File: src/rtl/fir_mm_pkg.sv
// rtl/fir_mm_pkg.sv - register map, CTRL/STATUS bit positions and decode helpers for fir_mm_responder
package fir_mm_pkg;

    localparam logic [7:0] REG_CTRL       = 8'h00;
    localparam logic [7:0] REG_STATUS     = 8'h01;
    localparam logic [7:0] REG_SAMPLE_IN  = 8'h02;
    localparam logic [7:0] REG_SAMPLE_OUT = 8'h03;
    localparam logic [7:0] REG_COEF_BASE  = 8'h40;

    localparam int CTRL_ENABLE = 0;
    localparam int CTRL_CLEAR  = 1;
    localparam int CTRL_IRQ_EN = 2;

    localparam int ST_IN_LEVEL  = 0;
    localparam int ST_OUT_LEVEL = 8;
    localparam int ST_IN_FULL   = 16;
    localparam int ST_OUT_EMPTY = 17;
    localparam int ST_OVERFLOW  = 18;
    localparam int ST_UNDERFLOW = 19;

    typedef enum logic [2:0] {
        SEL_NONE,
        SEL_CTRL,
        SEL_STATUS,
        SEL_SAMPLE_IN,
        SEL_SAMPLE_OUT,
        SEL_COEF
    } reg_sel_e;

    // byte lanes that must be enabled for a write to carry a full sample
    function automatic logic [3:0] lane_mask(input int width);
        return 4'((1 << ((width + 7) / 8)) - 1);
    endfunction

endpackage

File: src/rtl/fir_mm_fifo.sv
// rtl/fir_mm_fifo.sv - show-ahead sample FIFO with wrap-bit pointers and synchronous clear
module fir_mm_fifo #(
    parameter int DATA_W     = 16,
    parameter int FIFO_DEPTH = 16
) (
    input  logic                          clk,
    input  logic                          reset,
    input  logic                          clear,
    input  logic                          push,
    input  logic [DATA_W-1:0]             push_data,
    input  logic                          pop,
    output logic [DATA_W-1:0]             pop_data,
    output logic                          full,
    output logic                          empty,
    output logic [$clog2(FIFO_DEPTH):0]   level
);

    localparam int AW    = $clog2(FIFO_DEPTH);
    localparam int LVL_W = AW + 1;

    logic [DATA_W-1:0] mem [FIFO_DEPTH];
    logic [AW:0]       wptr;
    logic [AW:0]       rptr;
    logic              do_push;
    logic              do_pop;

    assign level    = wptr - rptr;
    assign full     = (level == LVL_W'(FIFO_DEPTH));
    assign empty    = (level == '0);
    assign pop_data = mem[rptr[AW-1:0]];

    // a pop in the same cycle frees the slot, so a full FIFO still takes the push
    assign do_pop  = pop & ~empty;
    assign do_push = push & (~full | do_pop);

    always_ff @(posedge clk) begin
        if (reset || clear) begin
            wptr <= '0;
            rptr <= '0;
        end else begin
            if (do_push) wptr <= wptr + 1'b1;
            if (do_pop)  rptr <= rptr + 1'b1;
        end
    end

    always_ff @(posedge clk) begin
        if (do_push) mem[wptr[AW-1:0]] <= push_data;
    end

endmodule

File: src/rtl/fir_mm_responder.sv
// rtl/fir_mm_responder.sv - Avalon-MM register front end for an FIR core; optional irq via FIR_MM_RESPONDER_IRQ_EN
import fir_mm_pkg::*;

module fir_mm_responder #(
    parameter int DATA_W     = 16,
    parameter int FIFO_DEPTH = 16,
    parameter int COEF_N     = 64
) (
    input  logic                                        clk_clk,
    input  logic                                        reset_reset,
    input  logic [9:0]                                  avs_address,
    input  logic                                        avs_read,
    input  logic                                        avs_write,
    input  logic [31:0]                                 avs_writedata,
    input  logic [3:0]                                  avs_byteenable,
    input  logic                                        avs_burstcount,
    input  logic                                        avs_debugaccess,
    output logic                                        avs_waitrequest,
    output logic [31:0]                                 avs_readdata,
    output logic                                        avs_readdatavalid,
    output logic [DATA_W-1:0]                           tx_data,
    output logic                                        tx_valid,
    input  logic                                        tx_ready,
    input  logic [DATA_W-1:0]                           rx_data,
    input  logic                                        rx_valid,
    output logic                                        coef_we,
    output logic [((COEF_N > 1) ? $clog2(COEF_N) : 1)-1:0] coef_addr,
    output logic [DATA_W-1:0]                           coef_data
`ifdef FIR_MM_RESPONDER_IRQ_EN
    ,
    output logic                                        irq
`endif
);

    localparam int         CA_W      = (COEF_N > 1) ? $clog2(COEF_N) : 1;
    localparam int         LVL_W     = $clog2(FIFO_DEPTH) + 1;
    localparam logic [3:0] LANE_MASK = lane_mask(DATA_W);

    logic [7:0]        word;
    logic [7:0]        coef_idx;
    reg_sel_e          sel;
    logic              wr_accept;
    logic              rd_accept;
    logic              lanes_ok;
    logic              ctrl_wr;
    logic              coef_wr;
    logic              in_push;
    logic              rd_status;
    logic              rd_sample_out;
    logic              ovf_event;
    logic              unf_event;

    logic              enable;
    logic              clear_pulse;
    logic              irq_bit;
    logic              overflow;
    logic              underflow;

    logic              in_full, in_empty, out_full, out_empty;
    logic [LVL_W-1:0]  in_level, out_level;
    logic [DATA_W-1:0] out_data;

    logic [31:0]       status;
    logic [31:0]       rd_mux;
    logic              rd_valid1;
    logic [31:0]       rd_data1;

    logic              unused_ok;
    assign unused_ok = &{1'b0, avs_address[1:0], avs_burstcount, avs_debugaccess,
                         avs_writedata, avs_byteenable, coef_idx};

    assign word = avs_address[9:2];

    always_comb begin
        sel      = SEL_NONE;
        coef_idx = word - REG_COEF_BASE;
        case (word)
            REG_CTRL:       sel = SEL_CTRL;
            REG_STATUS:     sel = SEL_STATUS;
            REG_SAMPLE_IN:  sel = SEL_SAMPLE_IN;
            REG_SAMPLE_OUT: sel = SEL_SAMPLE_OUT;
            default: begin
                if (word >= REG_COEF_BASE && coef_idx < 8'(COEF_N)) sel = SEL_COEF;
            end
        endcase
    end

    // only a sample push into a full input FIFO stalls the bus
    assign avs_waitrequest = avs_write & (word == REG_SAMPLE_IN) & in_full;

    assign wr_accept     = avs_write & ~avs_waitrequest;
    assign rd_accept     = avs_read & ~avs_waitrequest;
    assign lanes_ok      = (avs_byteenable & LANE_MASK) == LANE_MASK;
    assign ctrl_wr       = wr_accept & (sel == SEL_CTRL) & avs_byteenable[0];
    assign coef_wr       = wr_accept & (sel == SEL_COEF) & lanes_ok;
    assign in_push       = wr_accept & (sel == SEL_SAMPLE_IN) & lanes_ok;
    assign rd_status     = rd_accept & (sel == SEL_STATUS);
    assign rd_sample_out = rd_accept & (sel == SEL_SAMPLE_OUT);
    assign ovf_event     = rx_valid & out_full & ~rd_sample_out;
    assign unf_event     = rd_sample_out & out_empty;

    assign tx_valid = enable & ~in_empty;

    fir_mm_fifo #(.DATA_W(DATA_W), .FIFO_DEPTH(FIFO_DEPTH)) u_in_fifo (
        .clk       (clk_clk),
        .reset     (reset_reset),
        .clear     (clear_pulse),
        .push      (in_push),
        .push_data (avs_writedata[DATA_W-1:0]),
        .pop       (tx_valid & tx_ready),
        .pop_data  (tx_data),
        .full      (in_full),
        .empty     (in_empty),
        .level     (in_level)
    );

    fir_mm_fifo #(.DATA_W(DATA_W), .FIFO_DEPTH(FIFO_DEPTH)) u_out_fifo (
        .clk       (clk_clk),
        .reset     (reset_reset),
        .clear     (clear_pulse),
        .push      (rx_valid),
        .push_data (rx_data),
        .pop       (rd_sample_out),
        .pop_data  (out_data),
        .full      (out_full),
        .empty     (out_empty),
        .level     (out_level)
    );

`ifdef FIR_MM_RESPONDER_IRQ_EN
    logic irq_en;
    assign irq_bit = irq_en;

    always_ff @(posedge clk_clk) begin
        if (reset_reset)  irq_en <= 1'b0;
        else if (ctrl_wr) irq_en <= avs_writedata[CTRL_IRQ_EN];
    end

    always_ff @(posedge clk_clk) begin
        if (reset_reset) irq <= 1'b0;
        else             irq <= irq_en & ((out_level != '0) | overflow);
    end
`else
    assign irq_bit = 1'b0;
`endif

    always_comb begin
        status                       = '0;
        status[ST_IN_LEVEL +: 8]     = 8'(in_level);
        status[ST_OUT_LEVEL +: 8]    = 8'(out_level);
        status[ST_IN_FULL]           = in_full;
        status[ST_OUT_EMPTY]         = out_empty;
        status[ST_OVERFLOW]          = overflow;
        status[ST_UNDERFLOW]         = underflow;
    end

    // clear is a write-only strobe, so it always reads back as 0
    always_comb begin
        rd_mux = '0;
        case (sel)
            SEL_CTRL: begin
                rd_mux[CTRL_ENABLE] = enable;
                rd_mux[CTRL_IRQ_EN] = irq_bit;
            end
            SEL_STATUS:     rd_mux = status;
            SEL_SAMPLE_OUT: rd_mux = out_empty ? 32'h0 : 32'($signed(out_data));
            default:        rd_mux = '0;
        endcase
    end

    always_ff @(posedge clk_clk) begin
        if (reset_reset) begin
            enable            <= 1'b0;
            clear_pulse       <= 1'b0;
            overflow          <= 1'b0;
            underflow         <= 1'b0;
            coef_we           <= 1'b0;
            coef_addr         <= '0;
            coef_data         <= '0;
            rd_valid1         <= 1'b0;
            rd_data1          <= '0;
            avs_readdatavalid <= 1'b0;
            avs_readdata      <= '0;
        end else begin
            clear_pulse <= 1'b0;
            coef_we     <= 1'b0;
            if (ctrl_wr) begin
                enable      <= avs_writedata[CTRL_ENABLE];
                clear_pulse <= avs_writedata[CTRL_CLEAR];
            end
            if (coef_wr) begin
                coef_we   <= 1'b1;
                coef_addr <= coef_idx[CA_W-1:0];
                coef_data <= avs_writedata[DATA_W-1:0];
            end

            rd_valid1         <= rd_accept;
            rd_data1          <= rd_accept ? rd_mux : 32'h0;
            avs_readdatavalid <= rd_valid1;
            avs_readdata      <= rd_data1;

            // events in the cycle of a STATUS read were not captured, so they win over its clear
            if (clear_pulse) begin
                overflow  <= 1'b0;
                underflow <= 1'b0;
            end else begin
                if (rd_status) begin
                    overflow  <= 1'b0;
                    underflow <= 1'b0;
                end
                if (ovf_event) overflow  <= 1'b1;
                if (unf_event) underflow <= 1'b1;
            end
        end
    end

endmodule

File: config.mk
export PLATFORM = ihp-sg13g2
export DESIGN_NAME = fir_mm_responder
export DESIGN_NICKNAME = d
export VERILOG_FILES = /design/src/rtl/fir_mm_pkg.sv /design/src/rtl/fir_mm_fifo.sv /design/src/rtl/fir_mm_responder.sv
export SDC_FILE = /design/constraint.sdc
export NUM_CORES = 1
export LEC_CHECK = 0
export ABC_CLOCK_PERIOD_IN_PS = 4170
export BUFFER_PORTS_ARGS = -buffer_cell sg13g2_buf_1
export CAP_MARGIN = 30
export CORE_ASPECT_RATIO = 0.6
export CORE_MARGIN = 20
export CORE_UTILIZATION = 47
export CTS_CLUSTER_SIZE = 7
export DETAILED_ROUTE_END_ITERATION = 7
export PLACE_DENSITY = 0.66
export SLEW_MARGIN = 5
export SYNTH_ARGS = -nofsm -noshare
export SYNTH_HDL_FRONTEND = slang
export SYNTH_SLANG_ARGS = --single-unit
File: constraint.sdc
create_clock -name clk_clk -period 4.17 [get_ports clk_clk]
set_input_delay 0.2085 -clock clk_clk [delete_from_list [all_inputs] [get_ports clk_clk]]
set_output_delay 0.2085 -clock clk_clk [all_outputs]
set_load 0.01 [all_outputs]
==> flow_summary.ini, run 1 <==
[outcome]
outcome = complete, but fails checks
violations = max-fanout violations

[global_route]
gr-total-overflow = 0
grt_antenna_before_repair = 0
grt_max_degree = 17
grt_pass1_vias = 18100
grt_pass1_wl_um = 143000
grt_usage_pct = 8.88

[logic_synthesis]
synth_common_cells = dfrbpq_1 (609), mux2_1 (511), mux4_1 (160)
synthTopCellsByArea = dfrbpq_1 (57%), mux2_1 (18%), mux4_1 (12%), buf_8 (2.1%), buf_1 (1.8%)
synth-seq-cells = 609
synthesis.area_um2 = 52200
synth_area_leader_cell = dfrbpq_1
synth.most_common_cell = dfrbpq_1
avgSynthCellArea_um2 = 27.5
synthDistinctLibCells = 43
synthDominantCellAreaShare_pct = 57.1
yosysWarnings = 1
ys.flop_type = dfrbpq_1
synth-seq-area-share_pct = 57.1
netlist_instances = 1899

[flow_run]
cap_violations = 0

[critical_path]
rrSetupSlack_ns = 1.37
crit_fanout = 8
arrival_ns = 3.01
crit_required_ns = 4.38
r2r-end = u_in_fifo.mem[12][13]$_DFFE_PP_
critPathLaunchType = register
worst_r2r_path_depth = 9
worst-setup-path-type = register to register
r2r_start = u_in_fifo.rptr[0]$_SDFFE_PP0P_
cp-end-kind = register

[timing]
timing.final.crit_share_pct = 67.2
finalClockSkew_ns = 0.00980
drv_fanout = 1
maxSlewViolCount = 0
finalSetupTns_ns = 0
layout_min_cycle_time_ns = 2.80
rsz0062_at_grt = false
max_slew_margin_pct = 73.0
setup_viol = 0
fmax_ghz = 0.357
hold_viol = 0
tightest_slew_ns = 0.676
setup_ws_ns = 1.37

[clocking]
clock_latency_ns = 0.34
clock-sinks = 609
cts_buffer_depth = 3
cts_inserted_buffers = 104
cts_hold_buffers = 1
path_clk_slew_ns = 0.02
ctsHtreeMaxLevel = 4
postCtsSetupBuffers = 0
cts_tree = built
clock-root-buffer = buf_16
cts.repair.resized = 0

[power_and_ir_drop]
p_leak_uw = 3.42
vdd_drop_max_mv = 6.48
power_density_nw_per_um2 = 237

[layout]
syn2layout_area_growth_pct = 16.5
drive_gt1_share_pct = 5.32
design_area_um2 = 60800
diodes = 0
fillCellCount = 5342
finish.net_count = 2771

[detailed_routing]
vias_per_cell = 5.94
vias = 16100
route.detailed.drc = 0
wl_um = 97100
drt_iter0_drc = 641
firstDrtPassIters = 4
avgRoutedWirePerCell_um = 35.9
ant_nets = 0

[worst_hold_path]
worstHoldStart = avs_address[5]
worstHoldEndpoint = coef_addr[3]$_SDFFE_PP0P_
holdPathStages = 3
hold_class = input pin to register

[die]
tap_cells = 0
start_util_pct = 47.9
core_um2 = 109000
ios = 144
die_area_um2 = 140000
die_y_um = 298
rows = 67
die_w_um = 470

[placement]
place_area_um2 = 55700
dp_hpwl_um = 73500
place_congestion = 0.487
pre_cts_ws_ns = 1.32
portBuffers = 121
-- stage by stage --
step / total power [µW] / util [%] / hold slack (ns) / cells
after floorplan: 8580 / - / 0.246 / 2507
after global placement: 8680 / 51.1 / 0.252 / 2594
after detailed placement: 8690 / 51.1 / 0.250 / 2594
after CTS: 14500 / 55.8 / 0.00681 / 2708
after global routing: 14700 / 55.8 / 0.0265 / 2708
final: 14400 / 55.8 / 0.0727 / 2708
-- layout by cell type (no fill, tap or decap), types with 5 or more instances in the layout --
master	n
dfrbpq_1	609
xor2_1	7
xnor2_1	20
inv_1	21
a21o_1	8
o21ai_1	16
and3_1	9
nand2b_1	7
nor4_1	8
and2_1	11
nor3_2	10
nor3_1	11
mux2_1	511
nand4_1	7
a22oi_1	7
buf_1	325
nand2_1	65
nor2b_1	29
or2_1	5
nor2_1	38
mux4_1	160
buf_16	113
nand3_1	26
a21oi_1	37
tiehi	609
-- critical path, stage by stage, from the launching register on --
cell and delay [ns]:
dfrbpq_1 0.22, nor2b_2 0.12, a221oi_1 0.38, or4_1 0.19, nand4_1 0.31, a21oi_2 0.18
buf_1 0.18, nand3_1 0.52, buf_1 0.36, mux2_1 0.20
-- worst max path at each step --
stage	startpoint	endpoint	slack, ns	cells after the start
after CTS	u_in_fifo.rptr[1]$_SDFFE_PP0P_	u_in_fifo.mem[12][13]$_DFFE_PP_	1.32	9
after global routing	u_in_fifo.rptr[0]$_SDFFE_PP0P_	u_in_fifo.mem[12][13]$_DFFE_PP_	1.06	9
after global placement	u_in_fifo.rptr[1]$_SDFFE_PP0P_	u_in_fifo.mem[12][8]$_DFFE_PP_	1.47	9
after floorplan	u_out_fifo.rptr[0]$_SDFFE_PP0P_	u_out_fifo.mem[15][10]$_DFFE_PP_	2.44	14
final	u_in_fifo.rptr[0]$_SDFFE_PP0P_	u_in_fifo.mem[12][13]$_DFFE_PP_	1.37	9
after detailed placement	u_in_fifo.rptr[1]$_SDFFE_PP0P_	u_in_fifo.mem[12][8]$_DFFE_PP_	1.32	9
-- sequential cells by signal, summed over array words and instances, names as in the netlist, 6 cells and up, named ones only --
signal	count
rd_data1	20
coef_addr	6
u_out_fifo.mem	256
u_in_fifo.mem	256
avs_readdata	20
coef_data	16
-- report_power, final --
group	total, µW	switching (µW)	internal, µW
registers	8220	62.8	8160
clock network	5780	1850	3930
logic	418	216	202
-- layout make-up --
class                   instances  area [µm²]  share of cell area (%)
repair buffers                329        2400                    3.95
clock buffers                 113        5130                    8.43
flip-flops and latches        609       29800                    49.1
inverters                      23         132                   0.218
tie cells                     609        4420                    7.27
multi-input cells            1025       18900                    31.1
-- layer usage --
| layer | track usage [%] | routed length (µm) | vias up |
|---|---|---|---|
| Metal5 | 0 | 6 | - |
| Metal2 | 18.8 | 46700 | 7465 |
| Metal4 | 0.134 | 1120 | 2 |
| Metal1 | - | - | 8480 |
| Metal3 | 16.7 | 49300 | 147 |
-- cells by family (layout without fill, tap and decap cells) --
| family | count (synthesis) | in the layout | share of synthesized area [%] |
|---|---|---|---|
| xor+xnor | 27 | 27 | 0.750 |
| simple gates | 250 | 250 | 4.49 |
| buf+inv | 264 | 465 | 6.65 |
| flops | 609 | 609 | 57.1 |
| mux | 674 | 674 | 29.5 |
| compound gates | 74 | 74 | 1.43 |
| other cells | 1 | 609 | 0.0139 |
No activity file was read; power rests on OpenSTA's default activity.
==> run 2: changes to the inputs <==
--- a/config.mk
+++ b/config.mk
@@ -5,7 +5,7 @@
 export SDC_FILE = /design/constraint.sdc
 export NUM_CORES = 1
 export LEC_CHECK = 0
-export ABC_CLOCK_PERIOD_IN_PS = 4170
+export ABC_CLOCK_PERIOD_IN_PS = 2820
 export BUFFER_PORTS_ARGS = -buffer_cell sg13g2_buf_1
 export CAP_MARGIN = 30
 export CORE_ASPECT_RATIO = 0.6
==> constraint.sdc (replaced) <==
create_clock -name clk_clk -period 2.82 [get_ports clk_clk]
set_input_delay 0.141 -clock clk_clk [delete_from_list [all_inputs] [get_ports clk_clk]]
set_output_delay 0.141 -clock clk_clk [all_outputs]
set_load 0.01 [all_outputs]
==> flow_summary.ini, run 2 (same netlist as run 1, synthesis figures left out) <==
[outcome]
outcome = complete, but fails checks
violations = max-fanout violations

[timing]
finalClockSkew_ns = 0.00847
fmax_ghz = 0.400
max_slew_margin_pct = 71.7
finalSetupTns_ns = 0
maxSlewViolCount = 0
holdWs_ns = 0.0628
tightest_slew_ns = 0.711
drv_fanout = 1
setup_viol = 0
rsz0062_at_grt = false
layout_min_cycle_time_ns = 2.50
hold_viol = 0
timing.final.crit_share_pct = 88.7

[flow_run]
cap_violations = 0

[clocking]
cts_tree = built
cts.repair.resized = 0
clock-root-buffer = buf_16
clock_latency_ns = 0.34
cts_hold_buffers = 19
ctsHtreeMaxLevel = 4
postCtsSetupBuffers = 0
cts_buffer_depth = 3
clock-sinks = 609
path_clk_slew_ns = 0.02
cts_inserted_buffers = 104

[die]
rows = 67
ios = 144
tap_cells = 0
die_y_um = 298
die_area_um2 = 140000
die_w_um = 470
core_um2 = 109000
start_util_pct = 47.9

[critical_path]
r2r_start = u_out_fifo.rptr[0]$_SDFFE_PP0P_
worst-setup-path-type = register to register
crit_fanout = 8
critPathLaunchType = register
startpoint = u_out_fifo.rptr[0]$_SDFFE_PP0P_
crit_required_ns = 3.03
arrival_ns = 2.71
cp-end-kind = register

[worst_hold_path]
hold_class = input pin to register
worstHoldStart = rx_data[10]

[detailed_routing]
route.detailed.drc = 0
ant_nets = 0
avgRoutedWirePerCell_um = 35.5
wl_um = 97300
drt_iter0_drc = 583
firstDrtPassIters = 4
vias_per_cell = 5.93
vias = 16300

[placement]
place_congestion = 0.488
portBuffers = 121
dp_hpwl_um = 73900

[layout]
final-seq-area_um2 = 29800
drive_gt1_share_pct = 6.77
diodes = 0
finish.net_count = 2809
fillCellCount = 5270
multi_input_area_um2 = 18900
final_cell_mix = dfrbpq_1 (609), tiehi (609), mux2_1 (511)
syn2layout_area_growth_pct = 17.7

[power_and_ir_drop]
power_density_nw_per_um2 = 348
vdd_drop_max_mv = 5.66
p_leak_uw = 3.40
power_uw = 21400

[global_route]
grt_pass1_vias = 18300
gr-total-overflow = 0
grt_antenna_before_repair = 1
grt_pass1_wl_um = 146000
grt_max_degree = 17
grt_usage_pct = 8.98
-- run 2: critical path, cell delays in order (launching register included) --
cell and delay, ns:
dfrbpq_1 0.23, nor2b_2 0.14, a221oi_1 0.36, or4_1 0.17, a21o_1 0.10, a221oi_1 0.21
buf_1 0.21, nor3_2 0.34, buf_1 0.37, mux2_1 0.24
-- run 2: routing by layer --
| layer | wire, µm | up-vias | global-route usage [%] |
|---|---|---|---|
| Metal4 | 1340 | 6 | 0.0985 |
| Metal1 | - | 8544 | - |
| Metal2 | 45600 | 7529 | 18.9 |
| Metal5 | 9 | - | 0 |
| Metal3 | 50400 | 195 | 17.0 |
-- run 2: area by class of cell --
class	count	area share [%]
Inverter	23	0.216
Clock buffer	113	8.34
Timing Repair Buffer	367	4.92
Sequential cell	609	48.6
Tie cell	609	7.19
Multi-Input combinational cell	1025	30.8
-- run 2: where the power goes --
part / internal, µW / switching (µW)
clock: 5810 / 2750
sequential: 12100 / 91.6
combinational: 313 / 330
total: 18200 / 3170
-- run 2: through the flow --
stage               area [µm²]  util (%)  std cells  worst slack (ns)
floorplan                56600         -       2507              1.09
global placement         56000      51.4       2614             0.458
detailed placement       56000      51.4       2614             0.390
CTS                      61400      56.4       2746             0.364
global route             61400      56.4       2746             0.138
finish                   61400      56.4       2746             0.320
-- run 2: worst paths after layout --
kind	end	cells after the start	slack, ns
setup / recovery	u_out_fifo.mem[5][8]$_DFFE_PP_	9	0.32
hold / removal	u_out_fifo.mem[0][10]$_DFFE_PP_	2	0.06
setup reg to reg	u_out_fifo.mem[5][8]$_DFFE_PP_	9	0.32
hold reg to reg	avs_readdata[4]$_SDFF_PP0_	1	0.26
==> run 3: changes to the inputs <==
--- a/config.mk
+++ b/config.mk
@@ -5,7 +5,7 @@
 export SDC_FILE = /design/constraint.sdc
 export NUM_CORES = 1
 export LEC_CHECK = 0
-export ABC_CLOCK_PERIOD_IN_PS = 2820
+export ABC_CLOCK_PERIOD_IN_PS = 2550
 export BUFFER_PORTS_ARGS = -buffer_cell sg13g2_buf_1
 export CAP_MARGIN = 30
 export CORE_ASPECT_RATIO = 0.6
==> constraint.sdc (replaced) <==
create_clock -name clk_clk -period 2.55 [get_ports clk_clk]
set_input_delay 0.1275 -clock clk_clk [delete_from_list [all_inputs] [get_ports clk_clk]]
set_output_delay 0.1275 -clock clk_clk [all_outputs]
set_load 0.01 [all_outputs]
==> flow_summary.ini, run 3 (same netlist as run 1, synthesis figures left out) <==
[global_route]
grt_max_degree = 17
metal4_usage_pct = 0.113
grt_pass1_wl_um = 146000
grt_pass1_vias = 18400
gr-total-overflow = 0
grt_usage_pct = 9.00
use_metal2_pct = 18.8
metal3_usage_pct = 17.1
top_usage_layer = Metal2
grt_antenna_before_repair = 1

[die]
tap_cells = 0
die_y_um = 298
rows = 67
start_util_pct = 47.9
core_um2 = 109000
die_area_um2 = 140000
ios = 144
die_w_um = 470

[clocking]
clock-sinks = 609
path_clk_slew_ns = 0.02
ctsHtreeMaxLevel = 4
clock_latency_ns = 0.34
cts_inserted_buffers = 104
cts.repair.resized = 0
clock-root-buffer = buf_16
cts_buffer_depth = 3
cts_tree = built

[detailed_routing]
firstDrtPassIters = 4
route.detailed.drc = 0
drt_iter0_drc = 642
vias_per_cell = 5.92
avgRoutedWirePerCell_um = 35.4
wl_um = 98300
vias = 16400
ant_nets = 0

[critical_path]
r2r_start = u_in_fifo.rptr[1]$_SDFFE_PP0P_
crit_end = u_in_fifo.mem[1][8]$_DFFE_PP_
worst-setup-path-type = register to register
arrival_ns = 2.56
crit_fanout = 8
cp-end-kind = register
critPathLaunchType = register
r2r-end = u_in_fifo.mem[1][8]$_DFFE_PP_
rrSetupSlack_ns = 0.21
worst_r2r_path_depth = 9
crit_required_ns = 2.76
startpoint = u_in_fifo.rptr[1]$_SDFFE_PP0P_

[placement]
portBuffers = 121
post-place-cells = 2618
place_congestion = 0.491
pre_cts_ws_ns = 0.104
dp_hpwl_um = 74500

[layout]
finish.net_count = 2837
multi_input_area_um2 = 18900
fillCellCount = 5249
instances_no_fill = 2774
syn2layout_area_growth_pct = 18.6
final_cell_mix = dfrbpq_1 (609), tiehi (609), mux2_1 (511)
final-seq-area_um2 = 29800
drive_gt1_share_pct = 7.89
diodes = 0

[worst_hold_path]
hold_class = input pin to register

[timing]
rsz0062_at_grt = false
setup_viol = 0
maxSlewViolCount = 0
tightest_slew_ns = 0.648
fmax_ghz = 0.427
timing.final.crit_share_pct = 91.9
max_slew_margin_pct = 74.2
finalClockSkew_ns = 0.0128
layout_min_cycle_time_ns = 2.34
holdWs_ns = 0.0502
drv_fanout = 1
hold_viol = 0
finalSetupTns_ns = 0
setup_ws_ns = 0.207

[power_and_ir_drop]
power_uw = 23600
vdd_drop_max_mv = 3.73
p_leak_uw = 3.38
power_density_nw_per_um2 = 382

[outcome]
violations = max-fanout violations
outcome = complete, but fails checks

[flow_run]
cap_violations = 0
-- run 3: cell types whose count changed in the layout (fill, tap and decap cells not counted), sizes merged --
cell / delta
buf: +21
dlygate4sd3: +7
-- run 3: worst min-delay path by stage --
stage | from | endpoint | slack (ns) | cells past startpoint
floorplan | avs_address[4] | coef_addr[2]$_SDFFE_PP0P_ | 0.23 | 2
global placement | rd_data1[6]$_SDFF_PP0_ | avs_readdata[6]$_SDFF_PP0_ | 0.25 | 1
detailed placement | rd_data1[19]$_SDFF_PP0_ | avs_readdata[19]$_SDFF_PP0_ | 0.25 | 1
CTS | avs_writedata[4] | u_in_fifo.mem[9][4]$_DFFE_PP_ | 0.004 | 2
global route | avs_writedata[4] | u_in_fifo.mem[9][4]$_DFFE_PP_ | 0.006 | 2
finish | avs_writedata[5] | coef_data[5]$_SDFFE_PP0P_ | 0.05 | 3
-- run 3: stage by stage --
step                      instance area (µm²)  utilization, %
after floorplan                         56600               -
after global routing                    61900            56.9
final                                   61900            56.9
after CTS                               61800            56.7
after detailed placement                56200            51.6
after global placement                  56200            51.6
-- run 3: layout make-up --
type / count / share of cell area [%]
Sequential cell: 609 / 48.2
Inverter: 23 / 0.214
Clock buffer: 113 / 8.27
Tie cell: 609 / 7.13
Timing Repair Buffer: 395 / 5.69
Multi-Input combinational cell: 1025 / 30.5
-- run 3: layer usage --
layer	share of wire [%]	routed length [µm]	vias to the layer above
Metal1	-	-	8611
Metal2	47	46400	7659
Metal3	52	50900	165
Metal4	1.0	991	0
Metal5	0	0	-
-- run 3: power by group --
part | switching (µW) | internal, µW
Combinational | 363 | 354
Clock | 3060 | 6420
Sequential | 106 | 13300
Total | 3530 | 20100
-- run 3: repair_timing --
item,CTS,global route
hold buffers,26,0
setup buffers,0,17
hold endpoints to repair,40,0
endpoints found under the setup margin,0,70
-- run 3: critical path: stages (launching register included) --
cell      delay [ns]
dfrbpq_1        0.21
nand2b_2        0.13
a221oi_1        0.35
or4_1           0.19
nand4_1         0.18
a21oi_2         0.19
buf_1           0.19
nand3_1         0.37
buf_4           0.24
mux2_1          0.16
